===== config.mk =====
export PLATFORM = ihp-sg13g2
export DESIGN_NAME = regfile_mp
export DESIGN_NICKNAME = d
export VERILOG_FILES = /design/src/rtl/regfile_mp.sv
export SDC_FILE = /design/constraint.sdc
export NUM_CORES = 2
export LEC_CHECK = 0
export ABC_AREA = 1
export BUFFER_PORTS_ARGS = -buffer_cell sg13g2_buf_4
export CORE_MARGIN = 35
export CORE_UTILIZATION = 30
export CTS_CLUSTER_SIZE = 5
export DETAILED_ROUTE_END_ITERATION = 16
export GPL_TIMING_DRIVEN = 0
export PLACE_DENSITY = 0.44
export SETUP_SLACK_MARGIN = 0.15
export SKIP_LAST_GASP = 1
export SYNTH_ARGS = -nofsm -noshare
export SYNTH_HDL_FRONTEND = slang
export SYNTH_SLANG_ARGS = --single-unit

===== constraint.sdc =====
create_clock -name clock -period 2.2 [get_ports clock]
set_input_delay 0.33 -clock clock [delete_from_list [all_inputs] [get_ports clock]]
set_output_delay 0.33 -clock clock [all_outputs]
set_load 0.02 [all_outputs]

===== src/rtl/regfile_mp.sv =====
// Multi-ported register file: two read ports, a pipeline write port (3), a
// load-return write port (4) and a busy scoreboard with a population count.
// Reads are combinational with optional same-cycle forwarding, or registered
// with the post-write value (READ_REG=1).
module regfile_mp #(
  parameter int unsigned DATA_W   = 32,
  parameter int unsigned ADDR_W   = 5,
  parameter int unsigned ZERO_REG = 1,
  parameter int unsigned BYPASS   = 1,
  parameter int unsigned READ_REG = 0
) (
  input  logic              clock,
  input  logic              reset,
  input  logic [ADDR_W-1:0] a1,
  input  logic [ADDR_W-1:0] a2,
  output logic [DATA_W-1:0] rd1,
  output logic [DATA_W-1:0] rd2,
  input  logic [ADDR_W-1:0] a3,
  input  logic [DATA_W-1:0] wd3,
  input  logic              we3,
  input  logic [ADDR_W-1:0] a4,
  input  logic [DATA_W-1:0] wd4,
  input  logic              we4,
  input  logic              rsv_we,
  input  logic [ADDR_W-1:0] rsv_a,
  output logic              busy1,
  output logic              busy2,
  output logic [ADDR_W:0]   busy_cnt
);

  localparam int unsigned Depth = 2 ** ADDR_W;

  logic [DATA_W-1:0] r_mem [Depth];
  logic [Depth-1:0]  r_busy;
  logic [ADDR_W:0]   r_busy_cnt;
  logic [DATA_W-1:0] r_rd1, r_rd2;
  logic              r_busy1, r_busy2;

  logic              w_we3, w_we4, w_rsv;
  logic [Depth-1:0]  w_busy_d;
  logic [ADDR_W:0]   w_busy_cnt_d;
  logic              w_inc, w_dec;
  logic [DATA_W-1:0] w_rd1_post, w_rd2_post, w_rd1_cmb, w_rd2_cmb;
  logic              w_busy1_cmb, w_busy2_cmb;

  // Read value for address a; byp selects same-cycle forwarding of write data.
  function automatic logic [DATA_W-1:0] read_val(input logic [ADDR_W-1:0] a,
                                                 input logic byp);
    if (ZERO_REG != 0 && a == '0) return '0;
    if (byp && w_we3 && a3 == a) return wd3;
    if (byp && w_we4 && a4 == a) return wd4;
    return r_mem[a];
  endfunction

  // Effective enables: reset suppresses everything, address 0 is inert if hardwired.
  always_comb begin
    w_we3 = we3 && !reset && !(ZERO_REG != 0 && a3 == '0);
    w_we4 = we4 && !reset && !(ZERO_REG != 0 && a4 == '0);
    w_rsv = rsv_we && !reset && !(ZERO_REG != 0 && rsv_a == '0);
  end

  // Next busy vector: load return clears, a new reservation wins over a clear.
  always_comb begin
    w_busy_d = r_busy;
    if (w_we4) w_busy_d[a4] = 1'b0;
    if (w_rsv) w_busy_d[rsv_a] = 1'b1;
  end

  // Busy count tracks only real 0->1 and 1->0 transitions of the busy bits.
  always_comb begin
    w_inc        = w_rsv && !r_busy[rsv_a];
    w_dec        = w_we4 && r_busy[a4] && !(w_rsv && rsv_a == a4);
    w_busy_cnt_d = r_busy_cnt;
    if (w_inc && !w_dec) w_busy_cnt_d = r_busy_cnt + 1'b1;
    if (!w_inc && w_dec) w_busy_cnt_d = r_busy_cnt - 1'b1;
  end

  // Read-port values: post-write (registered mode) and combinational mode.
  always_comb begin
    w_rd1_post  = read_val(a1, 1'b1);
    w_rd2_post  = read_val(a2, 1'b1);
    w_rd1_cmb   = read_val(a1, BYPASS != 0);
    w_rd2_cmb   = read_val(a2, BYPASS != 0);
    w_busy1_cmb = r_busy[a1] &&
                  !(BYPASS != 0 && w_we4 && a4 == a1 && !(w_rsv && rsv_a == a1));
    w_busy2_cmb = r_busy[a2] &&
                  !(BYPASS != 0 && w_we4 && a4 == a2 && !(w_rsv && rsv_a == a2));
  end

  // Storage update; port 3 is written last so it wins an address conflict.
  always_ff @(posedge clock) begin
    if (reset) begin
      for (int i = 0; i < int'(Depth); i++) r_mem[i] <= '0;
    end else begin
      if (w_we4) r_mem[a4] <= wd4;
      if (w_we3) r_mem[a3] <= wd3;
    end
  end

  // Scoreboard state.
  always_ff @(posedge clock) begin
    if (reset) begin
      r_busy     <= '0;
      r_busy_cnt <= '0;
    end else begin
      r_busy     <= w_busy_d;
      r_busy_cnt <= w_busy_cnt_d;
    end
  end

  // Registered read ports capture the post-write value of the presented address.
  always_ff @(posedge clock) begin
    if (reset) begin
      r_rd1   <= '0;
      r_rd2   <= '0;
      r_busy1 <= 1'b0;
      r_busy2 <= 1'b0;
    end else begin
      r_rd1   <= w_rd1_post;
      r_rd2   <= w_rd2_post;
      r_busy1 <= w_busy_d[a1];
      r_busy2 <= w_busy_d[a2];
    end
  end

  assign rd1      = (READ_REG != 0) ? r_rd1   : w_rd1_cmb;
  assign rd2      = (READ_REG != 0) ? r_rd2   : w_rd2_cmb;
  assign busy1    = (READ_REG != 0) ? r_busy1 : w_busy1_cmb;
  assign busy2    = (READ_REG != 0) ? r_busy2 : w_busy2_cmb;
  assign busy_cnt = r_busy_cnt;

endmodule


==> summary.md <==
| Metric | Value |
|---|---|
| Status | complete, but fails checks |
| Failing checks | DRC, fanout limit, setup timing |
| Internal cell power | 47000 uW |
| Drt drc | 43 |
| Drt pass-1 iters | 17 |
| Most frequent cells in the layout | nand2_1, o21ai_1, nand3_1 |
| Cell count after synthesis | 10400 |
| Antenna violations before repair | 46 |
| Core ar. | 435000 um2 |
| Worst Hold Class | primary input to flip-flop |
| 1st-iter DRT viols | 24900 |
| Root Buffer | buf_16 |
| Worst setup EP type | primary output |
| Static Leak | 16.9 uW |
| Area of the mapped netlist | 131000 um2 |
| CTS clk-pin slew, worst paths | 30 ps |
| Pwr dens | 335 nW/um2 |
| Sequential power share | 0.414 |
| DP Cell Count | 12500 |
| Die area | 535000 um2 |
| Ys flop type | dfrbpq_1 |
| Total global routing overflow | 0 |
| Port Buffer Count | 77 |
| WL final | 1110000 um |
| Register area share after synthesis | 0.384 |
| WL/cell | 83.5 um |
| Final setup viols | 182 |
| Arrival @ worst endpoint | 3030 ps |
| Area added between synthesis and finish | 43.5% |
| Die span in x | 731 um |
| HPWL Detailed | 878000 um |
| Vias in the first global route | 93000 |
| Maximum VDD drop | 16.2 mV |
| Max-fanout violation count | 11 |
| Layout Nets | 13300 |
| Fin crit share | 1.53 |
| Max-cap violations | 0 |
| Synthesis warning total | 1 |
| Final-report max-slew violation count | 0 |
| Global-route wire length before repair | 1310000 um |
| Min Tclk post-route | 3360 ps |
| H-tree depth | 5 |
| Worst skew pair latency | 530 ps |
| Max Fclk | 298 MHz |
| Synthesized area per cell | 12.6 um2 |
| Combinational Power Share | 0.172 |
| Vias per cell | 8.70 |
| Storage cell area | 50600 um2 |
| I/O pin count | 166 |
| Clock buffer count from CTS | 255 |
| Total track usage | 0.253 |
| WP data required | 1870 ps |
| Tapcell Cnt | 0 |
| Synth unique cells | 39 |
| CTS tree | built |
| Post-layout worst setup margin | -1160 ps |
| Commonest non-fill, non-tap cell in the layout | nand2_1 |
| Gpl congestion | 0.874 |
| Final Hold Viols | 0 |
| Clk sinks | 1029 |
| Post-DRT Antenna Nets | 0 |
| Row count | 174 |
| CP Max Fanout | 8 |
| CP Class | primary input to primary output |
| Fin cells | 13300 |
| Slew @ Worst Pin | 1090 ps |
| Area occupied by multi-input gates | 66200 um2 |
| Switching share of power | 0.254 |
| Fillers | 26900 |
| CTS Buffer Depth | 4 |
| Slew margin rel. | 0.566 |
| DIE HEIGHT | 731 um |
| Starting Density | 0.302 |
| Clock share of power | 0.414 |
| Setup Skew | 16.0 ps |
| Via count | 116000 |
| Startpoint Class | primary input |
| RSZ-0062 raised after global routing | yes |
| Yosys reg bits | 1029 |
| Smallest hold slack | 119 ps |
| Maximum number of pins on one net before global-route repair | 17 |
| Share of cells above drive strength 1 | 0.176 |
| Sw power | 16000 uW |
cell families (layout without fill, tap and decap cells):
family	Yosys count	after routing	synth area share
simple gates	4052	4052	0.252
mux	7	7	0.000969
buf+inv	1939	3759	0.120
compound gates	3319	3319	0.239
xor+xnor	36	36	0.00399
other cells	1	1081	0.0000554
flops	1029	1029	0.384
cell usage after synthesis (13+ instances only):
| cell type | instances | share of area |
|---|---|---|
| a21o_1 | 70 | 0.0068 |
| a21oi_1 | 1315 | 0.091 |
| a221oi_1 | 135 | 0.015 |
| a22oi_1 | 117 | 0.0097 |
| and2_1 | 14 | 0.00097 |
| buf_1 | 557 | 0.031 |
| buf_2 | 482 | 0.033 |
| buf_4 | 138 | 0.015 |
| buf_8 | 34 | 0.0061 |
| dfrbpq_1 | 1029 | 0.38 |
| inv_1 | 687 | 0.029 |
| inv_2 | 22 | 0.0012 |
| nand2_1 | 1797 | 0.099 |
| nand2_2 | 25 | 0.0021 |
| nand2b_1 | 79 | 0.0055 |
| nand3_1 | 1200 | 0.083 |
| nand3b_1 | 39 | 0.0038 |
| nand4_1 | 60 | 0.0050 |
| nor2_1 | 558 | 0.031 |
| nor2_2 | 27 | 0.0022 |
| nor2b_1 | 28 | 0.0019 |
| nor3_1 | 171 | 0.012 |
| nor3_2 | 13 | 0.0016 |
| nor4_1 | 24 | 0.0020 |
| o21ai_1 | 1680 | 0.12 |
| xnor2_1 | 15 | 0.0017 |
| xor2_1 | 21 | 0.0023 |
per-stage QoR:
step / utilization / total power, uW / worst slack [ps] / instance area [um2] / TNS [ps]
final: 0.433 / 63100 / -1160 / 188000 / -50650
after global routing: 0.432 / 62700 / -710 / 188000 / -32460
after CTS: 0.413 / 60900 / -818 / 179000 / -139640
after detailed placement: 0.338 / 33600 / -3410 / 147000 / -915880
after global placement: 0.321 / 32800 / -1790 / 140000 / -472910
after floorplan: - / 28800 / 298 / 139000 / 0
power by group through the flow:
stage,combinational [uW],clock (uW),sequential (uW)
after floorplan,2710,0,26100
after global placement,6530,0,26200
after detailed placement,7330,0,26300
after CTS,9110,25700,26100
after global routing,10100,26600,26100
final,10900,26100,26100
routing by layer:
layer	global-route usage	vias up	routed length, um
Metal1	-	40700	-
Metal2	0.404	51400	327000
Metal3	0.368	14700	401000
Metal4	0.162	8709	233000
Metal5	0.0870	-	148000
state kept, by name (all words and copies together) (netlist names):
register	flops
busy_cnt	6
r_busy	31
r_mem	992
area by class of cell:
cell class,instances,share of cell area
buffer,1220,0.107
sequential,1029,0.269
timing repair buffer,1550,0.142
clock inverter,1,0.0000289
clock buffer,269,0.0649
inverter,719,0.0248
multi-input combinational,7414,0.352
antenna,52,0.00150
tie,1029,0.0397
critical path: stages:
cell and delay (ps):
buf_16 60, buf_16 110, buf_2 100, buf_16 90
buf_16 80, buf_16 140, buf_16 90, a21oi_2 80
o21ai_1 50, nand3_1 180, nand3_1 160, nand4_1 200
a221oi_1 760, buf_4 320
path summary, 6_finish.rpt:
check / start / end / slack (ps) / cells past startpoint
hold reg to reg: r_mem[3][26] / r_mem[3][26] / 280 / 2
setup reg to reg: r_busy[2] / busy_cnt[5] / 310 / 16
hold / removal: wd4[31] / r_mem[11][31] / 120 / 3
setup / recovery: a1[2] / rd1[6] / -1160 / 14
timing repair:
| item | 4_1_cts | 5_1_grt |
|---|---|---|
| setup endpoints to repair | 917 | 720 |
| endpoints found under the hold margin | 26 | 4 |
| pin swaps | 240 | 393 |
| hold buffers | 8 | 4 |
| cloned | 0 | 0 |
| resized for setup | 2258 | 915 |
| setup buffers | 310 | 159 |
Note: power is estimated with default switching activity, not from simulation.
